$ cat config.mk
export PLATFORM = asap7
export DESIGN_NAME = instr_fetch_queue
export DESIGN_NICKNAME = d
export VERILOG_FILES = /design/src/rtl/instr_fetch_queue.sv
export SDC_FILE = /design/constraint.sdc
export NUM_CORES = 1
export LEC_CHECK = 0
export ABC_AREA = 1
export BUFFER_PORTS_ARGS = -buffer_cell BUFx2_ASAP7_75t_R
export CAP_MARGIN = 15
export CORE_ASPECT_RATIO = 0.6
export CORE_MARGIN = 1
export CORE_UTILIZATION = 40
export CORNER = TC
export DETAILED_ROUTE_END_ITERATION = 8
export PLACE_DENSITY = 0.68
export SYNTH_ARGS = -nofsm -noshare
export SYNTH_HDL_FRONTEND = slang
export SYNTH_SLANG_ARGS = --single-unit
$ cat constraint.sdc
# times in ps, capacitances in fF
create_clock -name clk -period 440 [get_ports clk]
set_input_delay 22 -clock clk [delete_from_list [all_inputs] [get_ports clk]]
set_output_delay 22 -clock clk [all_outputs]
set_load 5 [all_outputs]
$ cat src/rtl/instr_fetch_queue.sv
// Instruction fetch unit with a small prefetch queue.
// Issues one word fetch at a time to instruction memory, buffers returned
// words with their PCs, and presents the oldest one to decode. A redirect
// flushes the queue and restarts fetching at the new target; a request that
// is still outstanding at redirect time is drained and its data dropped.
//
// Ports:
//   clk, rst_n              clock, asynchronous active-low reset
//   imem_req, imem_addr     registered fetch request / word address
//   imem_ack, imem_rdata    memory completion and instruction word
//   redirect, redirect_pc   taken-control-flow pulse and new target
//   ir_valid, IR, ir_pc     queue head: valid, instruction, PC
//   ir_ready                decode accepts the head this cycle
module instr_fetch_queue #(
    parameter logic [31:0] RESET_PC = 32'h0000_0000,
    parameter int unsigned DEPTH    = 4
) (
    input  logic        clk,
    input  logic        rst_n,
    output logic        imem_req,
    output logic [31:0] imem_addr,
    input  logic        imem_ack,
    input  logic [31:0] imem_rdata,
    input  logic        redirect,
    input  logic [31:0] redirect_pc,
    output logic        ir_valid,
    output logic [31:0] IR,
    output logic [31:0] ir_pc,
    input  logic        ir_ready
);

    localparam int unsigned CNT_W = $clog2(DEPTH + 1);
    localparam int unsigned PTR_W = (DEPTH > 1) ? $clog2(DEPTH) : 1;
    localparam logic [31:0] WORD_MASK = 32'hFFFF_FFFC;

    typedef enum logic [1:0] {
        IDLE  = 2'd0,
        FETCH = 2'd1,
        DRAIN = 2'd2
    } state_e;

    state_e             state_q, state_d;
    logic [31:0]        fetch_pc_q, fetch_pc_d;
    logic               imem_req_q, imem_req_d;
    logic [31:0]        imem_addr_q, imem_addr_d;
    logic [CNT_W-1:0]   count_q, count_d;
    logic [PTR_W-1:0]   head_q, head_d;
    logic [PTR_W-1:0]   tail_q, tail_d;

    logic [31:0]        pc_mem    [DEPTH];
    logic [31:0]        instr_mem [DEPTH];

    logic               push_c;
    logic               pop_c;
    logic [31:0]        target_c;
    logic [31:0]        pc_plus4_c;
    logic [CNT_W-1:0]   count_pop_c;

    // Circular pointer increment that also handles non-power-of-two depths.
    function automatic logic [PTR_W-1:0] ptr_inc(input logic [PTR_W-1:0] p);
        return (p == PTR_W'(DEPTH - 1)) ? '0 : p + PTR_W'(1);
    endfunction

    assign target_c    = redirect_pc & WORD_MASK;
    assign pc_plus4_c  = fetch_pc_q + 32'd4;
    assign pop_c       = (count_q != '0) && ir_ready && !redirect;
    assign count_pop_c = count_q - CNT_W'(pop_c);

    // Fetch control: in FETCH, fetch_pc_q is the outstanding address; in
    // IDLE and DRAIN it is the address to issue next.
    always_comb begin
        state_d     = state_q;
        fetch_pc_d  = fetch_pc_q;
        imem_req_d  = imem_req_q;
        imem_addr_d = imem_addr_q;
        push_c      = 1'b0;
        unique case (state_q)
            IDLE: begin
                if (redirect) begin
                    state_d     = FETCH;
                    fetch_pc_d  = target_c;
                    imem_req_d  = 1'b1;
                    imem_addr_d = target_c;
                end else if (count_pop_c < CNT_W'(DEPTH)) begin
                    state_d     = FETCH;
                    imem_req_d  = 1'b1;
                    imem_addr_d = fetch_pc_q;
                end
            end
            FETCH: begin
                if (imem_ack) begin
                    if (redirect) begin
                        fetch_pc_d  = target_c;
                        imem_addr_d = target_c;
                    end else begin
                        push_c     = 1'b1;
                        fetch_pc_d = pc_plus4_c;
                        if (CNT_W'(count_pop_c + CNT_W'(1)) < CNT_W'(DEPTH)) begin
                            imem_addr_d = pc_plus4_c;
                        end else begin
                            state_d    = IDLE;
                            imem_req_d = 1'b0;
                        end
                    end
                end else if (redirect) begin
                    // Request stays on the bus at the old address until acked.
                    state_d    = DRAIN;
                    fetch_pc_d = target_c;
                end
            end
            DRAIN: begin
                if (redirect) begin
                    fetch_pc_d = target_c;
                end
                if (imem_ack) begin
                    state_d     = FETCH;
                    imem_addr_d = redirect ? target_c : fetch_pc_q;
                end
            end
            default: begin
                state_d    = IDLE;
                imem_req_d = 1'b0;
            end
        endcase
    end

    // Queue occupancy and pointers; redirect flushes everything.
    always_comb begin
        count_d = count_q;
        head_d  = head_q;
        tail_d  = tail_q;
        if (redirect) begin
            count_d = '0;
            head_d  = '0;
            tail_d  = '0;
        end else begin
            count_d = CNT_W'(count_pop_c + CNT_W'(push_c));
            if (pop_c) begin
                head_d = ptr_inc(head_q);
            end
            if (push_c) begin
                tail_d = ptr_inc(tail_q);
            end
        end
    end

    // Control state registers.
    always_ff @(posedge clk or negedge rst_n) begin
        if (!rst_n) begin
            state_q     <= IDLE;
            fetch_pc_q  <= RESET_PC & WORD_MASK;
            imem_req_q  <= 1'b0;
            imem_addr_q <= '0;
            count_q     <= '0;
            head_q      <= '0;
            tail_q      <= '0;
        end else begin
            state_q     <= state_d;
            fetch_pc_q  <= fetch_pc_d;
            imem_req_q  <= imem_req_d;
            imem_addr_q <= imem_addr_d;
            count_q     <= count_d;
            head_q      <= head_d;
            tail_q      <= tail_d;
        end
    end

    // Queue storage; contents are only visible through the valid-gated head.
    always_ff @(posedge clk) begin
        if (push_c) begin
            pc_mem[tail_q]    <= fetch_pc_q;
            instr_mem[tail_q] <= imem_rdata;
        end
    end

    assign imem_req  = imem_req_q;
    assign imem_addr = imem_addr_q;
    assign ir_valid  = (count_q != '0);
    assign IR        = ir_valid ? instr_mem[head_q] : '0;
    assign ir_pc     = ir_valid ? pc_mem[head_q] : '0;

endmodule

=== Yosys cells after proc, flatten, opt, wreduce, memory -nomap -nowiden ===
Memory sizes are Yosys's and may differ from the RTL's.
Index checks and enable logic that the tools add are counted.

* Add/sub/neg operators: 6
* Magnitude comparators: 2
* Equal/unequal tests: 13
* Multiplexer cells: 39
* Bitwise logic cells: 1
* Reductions and logical operators: 13

{| class="wikitable"
|+ Operators by type and width
! cell !! number
|-
| two-way mux 32 bit || 11
|-
| one-hot mux 32 bit (3 select lines) || 1
|-
| one-hot mux 32 bit (2 select lines) || 1
|-
| adder 32 x 3 -> 32 bit, second input constant || 1
|-
| two-way mux 2 bit || 13
|-
| != test 3 bit, second input constant || 5
|-
| AND reduction 5 bit || 3
|-
| two-way mux 1 bit || 10
|-
| != test 2 bit, second input constant || 4
|-
| equality test 2 bit, second input constant || 3
|-
| less-than comparator 3 bit, second input constant || 2
|-
| one-hot mux 2 bit (3 select lines) || 1
|-
| nonzero test 2 bit || 3
|-
| nonzero test 3 bit || 2
|-
| adder 2 x 1 -> 2 bit, second input constant || 2
|-
| adder 3 x 1 -> 3 bit || 1
|-
| adder 3 x 1 -> 3 bit, second input constant || 1
|-
| two-way mux 3 bit || 1
|-
| one-hot mux 1 bit (3 select lines) || 1
|-
| subtractor 3 x 1 -> 3 bit || 1
|-
| equality test 2 x 1 -> 1 bit, second input constant || 1
|-
| logical AND 1 bit || 2
|-
| logical NOT 2 bit || 1
|-
| OR reduction 2 bit || 1
|-
| other kinds (2) || 2
|}

* Register bits: 74
* Memory bits (writable): 256
* Bits of input ports: 69
* Output and inout bits: 98
* Word-level logic and storage cells: 83
* Memories kept: 2

{| class="wikitable"
|+ Memories
! name !! depth !! bits a word !! rd ports !! clocked after Yosys merged registers in !! wr ports !! line !! text
|-
| instr_mem || 4 || 32 || 1 || 0 || 1 || 51 || <nowiki>logic [31:0] instr_mem [DEPTH];</nowiki>
|-
| pc_mem || 4 || 32 || 1 || 0 || 1 || 50 || <nowiki>logic [31:0] pc_mem [DEPTH];</nowiki>
|}

=== Depth between registers and ports, before layout ===
Gate-level depths: netlist of run 1.

* Depth in word-level cells: 10
* Mapped depth: 11
* Depth with buffers taken out: 10

=== Worst setup path after synthesis of run 1 ===
OpenSTA, ideal clock, no wires.

* Path type: register to register
* Start: reg fetch_pc_q[2]
* End: reg fetch_pc_q[31]
* Arrival time: 296.5 ps
* Data required time: 413.0 ps
* Slack: 116.5 ps
* Stages on the path, launching flop included: 10
* Path buffers: 0
* Clock period less this slack: 323.5 ps
* Cell sequence: DFFASRHQNx1 NOR2x2 NAND2x1 NOR3x1 NAND2x1 NOR2x1 AND2x2 OAI21x1 NOR2x1 OAI22x1

* Cells in the longest elaborated chain, start to end: 4

{| class="wikitable"
|+ Ends and longest elaborated chain
! item !! line !! text
|-
| from (decl) || 43 || <nowiki>logic [31:0] fetch_pc_q, fetch_pc_d;</nowiki>
|-
| from (signal assigned) || 151 || <nowiki>fetch_pc_q <= RESET_PC & WORD_MASK;</nowiki>
|-
| from (signal assigned) || 159 || <nowiki>fetch_pc_q <= fetch_pc_d;</nowiki>
|-
| adder 32 x 3 -> 32 bit || 65 || <nowiki>assign pc_plus4_c = fetch_pc_q + 32'd4;</nowiki>
|-
| two-way mux 32 bit || 92 || <nowiki>if (redirect) begin</nowiki>
|-
| two-way mux 32 bit || 91 || <nowiki>if (imem_ack) begin</nowiki>
|-
| one-hot mux 32 bit (2 select lines) || 77 || <nowiki>unique case (state_q)</nowiki>
|}

Every way passes these cells.
A chain may end at the register's enable or synchronous reset.

=== Worst setup path in the final report of run 1 ===
* Start: reg state_q[1]
* End: mem instr_mem[0][5]

* Cells in the longest elaborated chain, start to end: 4

{| class="wikitable"
|+ Ends and longest elaborated chain
! item !! line !! text
|-
| from (decl) || 42 || <nowiki>state_e state_q, state_d;</nowiki>
|-
| from (signal assigned) || 158 || <nowiki>state_q <= state_d;</nowiki>
|-
| equality test 2 x 1 -> 1 bit || 77 ||
|-
| two-way mux 1 bit || 77 ||
|-
| two-way mux 1 bit || 170 || <nowiki>if (push_c) begin</nowiki>
|-
| two-way mux 1 bit (implied by the code) || 172 || <nowiki>instr_mem[tail_q] <= imem_rdata;</nowiki>
|-
| to (decl) || 51 ||
|}

Every way passes these cells.

==> flow_summary.json, run 1 <==
{
  "postRouteAntennaNets": 0,
  "cts-root-buf": "BUFx8",
  "drv_slew": 0,
  "antennaDiodeCount": 0,
  "min_path_type": "in2reg",
  "cts_made_buffers": 19,
  "dieArea_sq_um": 728,
  "synth.distinct_cells": 35,
  "synthCells": 1955,
  "ys_async_sr_fraction_pct": 22.4,
  "grtUsagem3_pct": 18.0,
  "first_iter_violations": 419,
  "synth_flop_cell": "DFFHQNx1",
  "slew_headroom_pct": 29.5,
  "wl_per_cell_um": 2.33,
  "ir_drop_mv": 5.47,
  "row_count": 71,
  "use_m4_pct": 2.45,
  "netlist_top_cells_count": "AO21x1 (557), NOR2x1 (349), DFFHQNx1 (256)",
  "hold_viol_final": 0,
  "grt_overflow": 0,
  "dp_slack_ps": 17.8,
  "dr.pass1.iters": 4,
  "cp_common_cell": "NOR2x1",
  "yosysMostFrequentCell": "AO21x1",
  "cts_max_level": 1,
  "die_w_um": 34.2,
  "yosysSeqAreaShare_pct": 41.3,
  "yosys.area.top_type_share_pct": 30.1,
  "start_kind": "flip-flop",
  "syn_avg_cell_area_sq_um": 0.127,
  "grt-busiest-layer": "M2",
  "power_leakage_nw": 226,
  "grt_start_max_net_pins": 132,
  "viasPerCell": 7.56,
  "dp_hpwl_um": 3640,
  "synth_top_area_cell": "DFFHQNx1",
  "cp-end-kind": "flip-flop",
  "ys.warnings.count": 1,
  "status": "finished, final reports clean",
  "start_util_pct": 40.3,
  "fin_crit_sh_pct": 97.0,
  "core_sq_um": 616,
  "power_density_nw_per_um2": 15900,
  "max_stage_delay_ps": 72,
  "crit_family": "simple AND/OR/NAND/NOR gates",
  "nets": 2330,
  "io_pins": 167,
  "remaining_drc_errors": 0,
  "cts_tree": "done",
  "finalSetupTns_ps": 0,
  "globalplace.congestion": 0.590,
  "crit_arrival_ps": 501,
  "crit_required_ps": 514,
  "area_growth_syn_to_layout_pct": 13.3,
  "routed_wl_um": 5720,
  "synthesis.area_sq_um": 248,
  "crit_type": "reg2reg",
  "path_buf_inv": 4,
  "fmax_ghz": 2.34,
  "grt_use_total_pct": 9.33,
  "clock_path_buffers": 3,
  "grt_pass1_vias": 17500,
  "finalCriticalPeriod_ps": 427,
  "setup_slack_ps": 13.1,
  "cp_cell_sequence": "INVx3 -> NOR2x2 -> NAND2x1 -> NOR2x1 -> INVx2 -> NOR2x1 -> BUFx10 -> NOR2x1 -> AO21x1 -> BUFx2",
  "rsz0062_at_grt": "false",
  "port_buffers": 164,
  "slowest_stage": "DFFASRHQNx1",
  "worst_slew_pin_slew_ps": 225,
  "grt_pass1_wl_um": 8940,
  "drive_above_1_share_pct": 21.6,
  "synth_area_leaders": "DFFHQNx1 (30%), AO21x1 (20%), NOR2x1 (12%)",
  "utilization_pct": 45.7,
  "cts.sink_count": 330,
  "num_vias": 18500,
  "m2_usage_pct": 23.8,
  "cp_max_fo": 78,
  "cts.clk_slew.worst_paths_ps": 17,
  "synth.ff_latch_count": 330,
  "setup_viol": 0,
  "clk_latency_ps": 90,
  "clock_skew_ps": 8.97,
  "maxCapViolations": 0,
  "die_y_um": 21.3
}
layer usage:
layer / vias up / wire length, um
M5: 2 / 141
M6: 0 / 2
M1: 7049 / -
M4: 159 / 594
M2: 10300 / 2340
M7: - / 0
M3: 1048 / 2640
path summary, 6_finish.rpt:
path / start / end / slack [ps] / cells past startpoint
worst min-delay path: ir_ready / head_q[1] / 6 / 6
max in group asynchronous: rst_n / fetch_pc_q[10] / 316 / 6
worst max-delay path: state_q[1] / instr_mem[0][5] / 13 / 10
worst min register to register: imem_addr[0] / imem_addr[0] / 58 / 1
min in group asynchronous: rst_n / fetch_pc_q[18] / 15 / 5
worst max register to register: state_q[1] / instr_mem[0][5] / 13 / 10
worst register-to-register path, stage delays in order, from the launching register on:
cell	delay, ps
DFFASRHQNx1	72
INVx3	32
NOR2x2	30
NAND2x1	41
NOR2x1	33
INVx2	20
NOR2x1	20
BUFx10	35
NOR2x1	90
AO21x1	22
BUFx2	19
per-stage QoR:
step / std cells / hold slack [ps] / cell area (sq um) / power, mW
after CTS: 2450 / 0.676 / 281 / 4.48
after global placement: 2254 / 51.7 / 261 / 3.71
after floorplan: 2028 / 0.837 / 252 / 3.45
final: 2451 / 6.30 / 281 / 4.47
after detailed placement: 2254 / 52.0 / 261 / 3.74
after global routing: 2451 / 0.885 / 281 / 4.63
layout make-up:
cell class | count | area, sq um
fillers | 2958 | 335
clock buffers | 24 | 7.32
flip-flops and latches | 330 | 103
well taps | 178 | 5.19
tie cells | 74 | 3.24
clock inverters | 9 | 0.860
inverters | 106 | 4.80
repair buffers | 359 | 28.0
multi-input cells | 1371 | 129
cell families after synthesis:
group / after synthesis / share of synthesized area [%]
AO/OA/AOI/OAI: 780 / 30.1
AND/OR/NAND/NOR: 582 / 21.4
other: 1 / 0.0176
flip-flops: 330 / 41.3
buffers and inverters: 253 / 6.60
adder cells (fa/ha/maj): 1 / 0.0528
XOR/XNOR: 8 / 0.517
report_power, final:
| part | switching, mW | internal [mW] |
|---|---|---|
| Combinational | 1.12 | 0.870 |
| Clock | 0.331 | 0.368 |
| Sequential | 0.281 | 1.50 |
sequential cells by signal, summed over array words and instances, names as in the netlist:
name / cells
pc_mem: 128
imem_addr: 32
imem_req: 1
tail_q: 2
state_q: 2
instr_mem: 128
fetch_pc_q: 32
head_q: 2
count_q: 3
timing repair:
item / CTS / global route
endpoints found under the setup margin: 0 / 7
hold buffers: 163 / 0
hold endpoints to repair: 215 / 0
setup buffers: 0 / 1
resized for setup: 0 / 1
cells in the final DEF, fill, tap and decap left out, drive strengths merged:
cell       synthesis  layout
AO21             557     557
BUF              147     383
NOR2             354     354
DFFHQN           256     256
NAND2            116     116
INV              106     115
AOI21            104     104
DFFASRHQN         74      74
TIEHI              1      74
OAI21             72      72
AND2              49      49
OA21              23      23
AND3              19      19
NAND3             16      16
OR3               12      12
AO32              10      10
XOR2               8       8
AND4               7       7
OR4                7       7
OAI22              6       6
AO22               6       6
NOR3               2       2
OA211              1       1
AOI211             1       1
MAJ                1       1
(Power assumes the default switching activity.)
==> inputs of run 2 (changes only) <==
--- a/config.mk
+++ b/config.mk
@@ -5,7 +5,6 @@
 export SDC_FILE = /design/constraint.sdc
 export NUM_CORES = 1
 export LEC_CHECK = 0
-export ABC_AREA = 1
 export BUFFER_PORTS_ARGS = -buffer_cell BUFx2_ASAP7_75t_R
 export CAP_MARGIN = 15
 export CORE_ASPECT_RATIO = 0.6
==> run 2 against run 1 <==
  * Power down 21%
  * Clock skew down 0.56 ps
  * Die area up 2.5%
  * Non-clock buffer count up 62
  * Hold slack worse by 1.1 ps
  * Wire length up 8.1%
  * Combinational power down 35%
  * Critical path depth down 5
  * Synthesized cell count up 1.8%
  * Sequential power down 11%
  * First-iteration DRC count up 1.2%
  * Register-to-register slack better by 35 ps
  * Critical path type is now reg2out
  * Largest power group is now registers
==> flow_summary.json, run 2 <==
{
  "status": "finished, final reports clean",
  "cp-end-kind": "output port",
  "io_pins": 167,
  "viasPerCell": 7.80,
  "syn_avg_cell_area_sq_um": 0.128,
  "synth_top_area_cell": "DFFHQNx1",
  "row_count": 72,
  "nets": 2385,
  "layout_common_cells": "BUFx2 (366), NAND2x1 (261), DFFHQNx1 (256)",
  "cts_max_level": 1,
  "slowest_stage": "DFFASRHQNx1",
  "maxCapViolations": 0,
  "drv_slew": 0,
  "min_path_type": "in2reg",
  "m2_usage_pct": 23.9,
  "nFillCells": 2947,
  "cp_cell_sequence": "BUFx6f -> NAND2x1 -> OA211x2 -> OA21x2 -> BUFx2",
  "drive_above_1_share_pct": 40.9,
  "rsz0062_at_grt": "false",
  "power_density_nw_per_um2": 12200,
  "cts.clk_slew.worst_paths_ps": 18,
  "crit_family": "flip-flops",
  "port_buffers": 164,
  "area_growth_syn_to_layout_pct": 13.6,
  "synth.distinct_cells": 37,
  "clock_path_buffers": 3,
  "num_vias": 19600,
  "globalplace.congestion": 0.571,
  "synthesis.area_sq_um": 255,
  "synth.ff_latch_count": 330,
  "setup_viol": 0,
  "crit_arrival_ps": 411,
  "clock_skew_ps": 8.40,
  "ys_async_sr_fraction_pct": 22.4,
  "path_buf_inv": 2,
  "yosys.area.top_type_share_pct": 29.3,
  "start_kind": "flip-flop",
  "cp_max_fo": 93,
  "worst_slew_pin_slew_ps": 317,
  "antennaDiodeCount": 0,
  "finalSetupTns_ps": 0,
  "power_leakage_nw": 250,
  "first_iter_violations": 424,
  "power.total_mw": 3.53,
  "grt_pass1_vias": 18000,
  "max_stage_delay_ps": 66,
  "die_w_um": 34.6,
  "grtUsagem3_pct": 19.3,
  "grt_overflow": 0,
  "cts_tree": "done",
  "slew_headroom_pct": 1.01,
  "netlist_top_cells_count": "NAND2x1 (261), DFFHQNx1 (256), INVx1 (195), OA21x2 (195), AO21x1 (183)",
  "dp_hpwl_um": 3970,
  "synth_flop_cell": "DFFHQNx1",
  "dieArea_sq_um": 746,
  "finalCriticalPeriod_ps": 433,
  "remaining_drc_errors": 0,
  "postRouteAntennaNets": 0,
  "utilization_pct": 45.8,
  "cts_setup_buffers": 0,
  "multiInputGateArea_sq_um": 130,
  "synthCells": 1991,
  "grt_use_total_pct": 9.72,
  "crit_required_ps": 418,
  "grt-busiest-layer": "M2",
  "cts_made_buffers": 19,
  "grt_start_max_net_pins": 104,
  "die_y_um": 21.6,
  "fmax_ghz": 2.31,
  "clk_latency_ps": 89,
  "hold_viol_final": 0,
  "grt_pass1_wl_um": 9390,
  "core_sq_um": 633,
  "layout_commonest_cell": "BUFx2",
  "post_cts_resized": 0,
  "synth_area_leaders": "DFFHQNx1 (29%), DFFASRHQNx1 (11%), NAND2x1 (8.9%)",
  "regArea_sq_um": 103,
  "use_m4_pct": 2.66,
  "largest_registers": "instr_mem x128, pc_mem x128",
  "routed_wl_um": 6180,
  "fin_crit_sh_pct": 98.4,
  "crit_type": "reg2out",
  "yosysMostFrequentCell": "NAND2x1",
  "ir_drop_mv": 4.60,
  "ys.warnings.count": 1,
  "start_util_pct": 40.3,
  "yosysSeqAreaShare_pct": 40.2,
  "cts-root-buf": "BUFx8",
  "cts.sink_count": 330,
  "wl_per_cell_um": 2.46,
  "dr.pass1.iters": 4,
  "holdBufCountCts": 201
}
## run 2: cell types whose count changed in the layout (fill, tap and decap cells not counted), moves of 39 or more
cell	before	now
NAND2x1	115	261
OA211x2	1	134
BUFx2	327	366
AOI21x1	104	53
NOR2x1	349	83
INVx1	98	193
OA21x2	23	195
OAI21x1	72	11
AND2x2	48	109
AO21x1	557	183
## run 2: cell type report
class,count,area share (%)
Tie cell,74,1.12
Clock buffer,28,2.45
Timing Repair Buffer,421,11.3
Sequential cell,330,35.4
Clock inverter,5,0.191
Tap cell,181,1.82
Inverter,195,2.95
Multi-Input combinational cell,1275,44.7
## run 2: cells by family (layout without fill, tap and decap cells)
group,after synthesis,count (layout),synth area share [%]
xor+xnor,15,15,0.943
compound gates,660,660,28.6
simple gates,600,600,21.3
other cells,1,74,0.0171
flops,330,330,40.2
buf+inv,385,649,8.94
## run 2: worst paths after layout
kind / cells past startpoint / slack [ps] / endpoint / startpoint
hold / removal: 4 / 5 / head_q[0] / ir_ready
min in group asynchronous: 6 / 13 / imem_addr[3] / rst_n
setup reg to reg: 6 / 48 / imem_addr[22] / fetch_pc_q[14]
max in group asynchronous: 5 / 359 / fetch_pc_q[2] / rst_n
setup / recovery: 5 / 7 / IR[11] / head_q[1]
hold reg to reg: 1 / 53 / pc_mem[1][31] / pc_mem[1][31]
## run 2: metrics by stage
step	hold slack, ps	worst slack [ps]	cell area [sq um]	cells
floorplan	0.837	108	258	2064
global placement	49.9	62.9	267	2274
detailed placement	50.5	60.3	267	2274
CTS	0.0784	38.1	290	2508
global route	0.436	12.8	290	2509
finish	5.18	6.84	290	2509
## run 2: power by group
part           switching (mW)  leakage, nW  internal (mW)
Sequential              0.207         70.6           1.37
Clock                   0.323         11.6          0.343
Combinational           0.625          168          0.663
Total                    1.15          250           2.38
## run 2: tightest hold or removal path: stages
cell and delay [ps]:
BUFx2 16, BUFx2 28, AO21x1 25, AND3x1 16
## run 2: layer usage
layer | vias to the layer above | wire length (um)
M4 | 180 | 735
M5 | 0 | 166
M1 | 7294 | -
M7 | - | 0
M6 | 0 | 0
M2 | 10800 | 2400
M3 | 1344 | 2880
==> inputs of run 3 (changes only) <==
--- a/config.mk
+++ b/config.mk
@@ -13,6 +13,7 @@
 export CORNER = TC
 export DETAILED_ROUTE_END_ITERATION = 8
 export PLACE_DENSITY = 0.68
+export SETUP_SLACK_MARGIN = 15.0
 export SYNTH_ARGS = -nofsm -noshare
 export SYNTH_HDL_FRONTEND = slang
 export SYNTH_SLANG_ARGS = --single-unit
==> run 3 against run 2 <==
  * Non-clock buffer count did not move
  * Critical path depth did not move
  * Sequential share of layout area barely moved
  * Wire length rose by 0.13%
  * Global-route usage did not move
  * Cell area barely moved
  * Flip-flop and latch count did not move
  * Final cell count did not move
  * Hold slack got worse by 0.34 ps
  * Utilization barely moved
  * Register-to-register slack barely moved
  * Critical path type unchanged
  * Largest cell class unchanged
==> flow_summary.json, run 3 (synthesized netlist as in run 2, its figures left out) <==
{
  "status": "finished, final reports clean",
  "remaining_drc_errors": 0,
  "power_density_nw_per_um2": 12200,
  "ir_drop_mv": 4.60,
  "grt_pass1_vias": 18000,
  "cts_tree": "done",
  "slew_headroom_pct": 10.1,
  "crit_type": "reg2out",
  "wl_per_cell_um": 2.47,
  "power_leakage_nw": 250,
  "dieArea_sq_um": 746,
  "cts-root-buf": "BUFx8",
  "worst_slew_pin_slew_ps": 288,
  "start_kind": "flip-flop",
  "fin_cells": 2509,
  "crit_arrival_ps": 402,
  "hold_viol_final": 0,
  "reg2reg_to": "imem_addr[22]",
  "drive_above_1_share_pct": 41.1,
  "setup_slack_ps": 16.1,
  "drv_slew": 0,
  "rrSetupSlack_ps": 48,
  "design_area_sq_um": 290,
  "worstRegToRegCells": 6,
  "antennaDiodeCount": 0,
  "dr.pass1.iters": 4,
  "grt_start_max_net_pins": 104,
  "layout_commonest_cell": "BUFx2",
  "utilization_pct": 45.8,
  "fin_crit_sh_pct": 96.3,
  "io_pins": 167,
  "cts.clk_slew.worst_paths_ps": 19,
  "power.total_mw": 3.53,
  "clock_skew_ps": 7.88,
  "clock_path_buffers": 3,
  "cts_max_level": 1,
  "dp_cells": 2274,
  "row_count": 72,
  "cts_made_buffers": 19,
  "worstReg2RegStart": "fetch_pc_q[14]",
  "num_vias": 19600,
  "place_area_sq_um": 267,
  "clk_latency_ps": 89,
  "nets": 2385,
  "area_growth_syn_to_layout_pct": 13.6,
  "globalplace.congestion": 0.571,
  "rsz0062_at_grt": "false",
  "crit_end": "IR[11]",
  "finalSetupTns_ps": 0,
  "crit_required_ps": 418,
  "first_iter_violations": 384,
  "core_sq_um": 633,
  "dp_hpwl_um": 3970,
  "dp_slack_ps": 60.3,
  "cts.sink_count": 330,
  "min_path_type": "in2reg",
  "cp-end-kind": "output port",
  "die_y_um": 21.6,
  "layout_common_cells": "BUFx2 (366), NAND2x1 (258), DFFHQNx1 (256)",
  "fmax_ghz": 2.36,
  "setup_viol": 0,
  "grt_pass1_wl_um": 9390,
  "viasPerCell": 7.82,
  "grt_use_total_pct": 9.72,
  "die_w_um": 34.6,
  "holdWs_ps": 4.84,
  "nFillCells": 2948,
  "critPathLaunch": "head_q[1]",
  "postRouteAntennaNets": 0,
  "grt_overflow": 0,
  "finalCriticalPeriod_ps": 424,
  "port_buffers": 164,
  "largest_registers": "instr_mem x128, pc_mem x128",
  "cp_max_fo": 93,
  "start_util_pct": 40.3,
  "maxCapViolations": 0,
  "routed_wl_um": 6190
}
[run 3: cell count changes in the layout (fill, tap and decap cells not counted)]
| cell | before | now |
|---|---|---|
| NAND2x1 | 261 | 258 |
| NAND2x2 | 0 | 3 |
[run 3: final cells by class]
type / instances / area, sq um / share of cell area, %
multi-input combinational: 1275 / 130 / 44.8
clock buffer: 28 / 7.10 / 2.45
tie: 74 / 3.24 / 1.12
inverter: 195 / 8.56 / 2.95
tap: 181 / 5.28 / 1.82
timing repair buffer: 421 / 32.7 / 11.3
sequential: 330 / 103 / 35.4
clock inverter: 5 / 0.554 / 0.191
[run 3: layer usage]
layer | track usage [%] | routed length, um | vias to the layer above
M1 | - | - | 7294
M2 | 23.9 | 2400 | 10800
M3 | 19.3 | 2900 | 1331
M4 | 2.66 | 724 | 200
M5 | 1.53 | 167 | 2
M6 | 0 | 2 | 0
M7 | 0 | 0 | -
[run 3: where the power goes]
group	total, mW	switching (mW)	internal, mW	leakage, nW
Combinational	1.29	0.625	0.663	168
Clock	0.667	0.324	0.343	11.6
Sequential	1.58	0.209	1.37	70.6
Total	3.53	1.16	2.38	250
[run 3: how the worst min path moves through the flow]
stage                         start             to  depth (start not counted)
floorplan                     rst_n     count_q[0]                          0
global placement           redirect      head_q[1]                          2
detailed placement         redirect      head_q[1]                          2
CTS                 redirect_pc[24]  imem_addr[24]                          5
global route               ir_ready      head_q[0]                          4
finish                     ir_ready      head_q[0]                          4
[run 3: critical path: stages, from the launching register on]
cell and delay, ps:
DFFASRHQNx1 66, BUFx6f 38, NAND2x1 48, OA211x2 35, OA21x2 23, BUFx2 28
[run 3: timing repair]
action / CTS / global route
endpoints found under the setup margin: 0 / 4
setup buffers: 0 / 0
resized for setup: 0 / 3
hold endpoints to repair: 232 / 1
hold buffers: 201 / 1
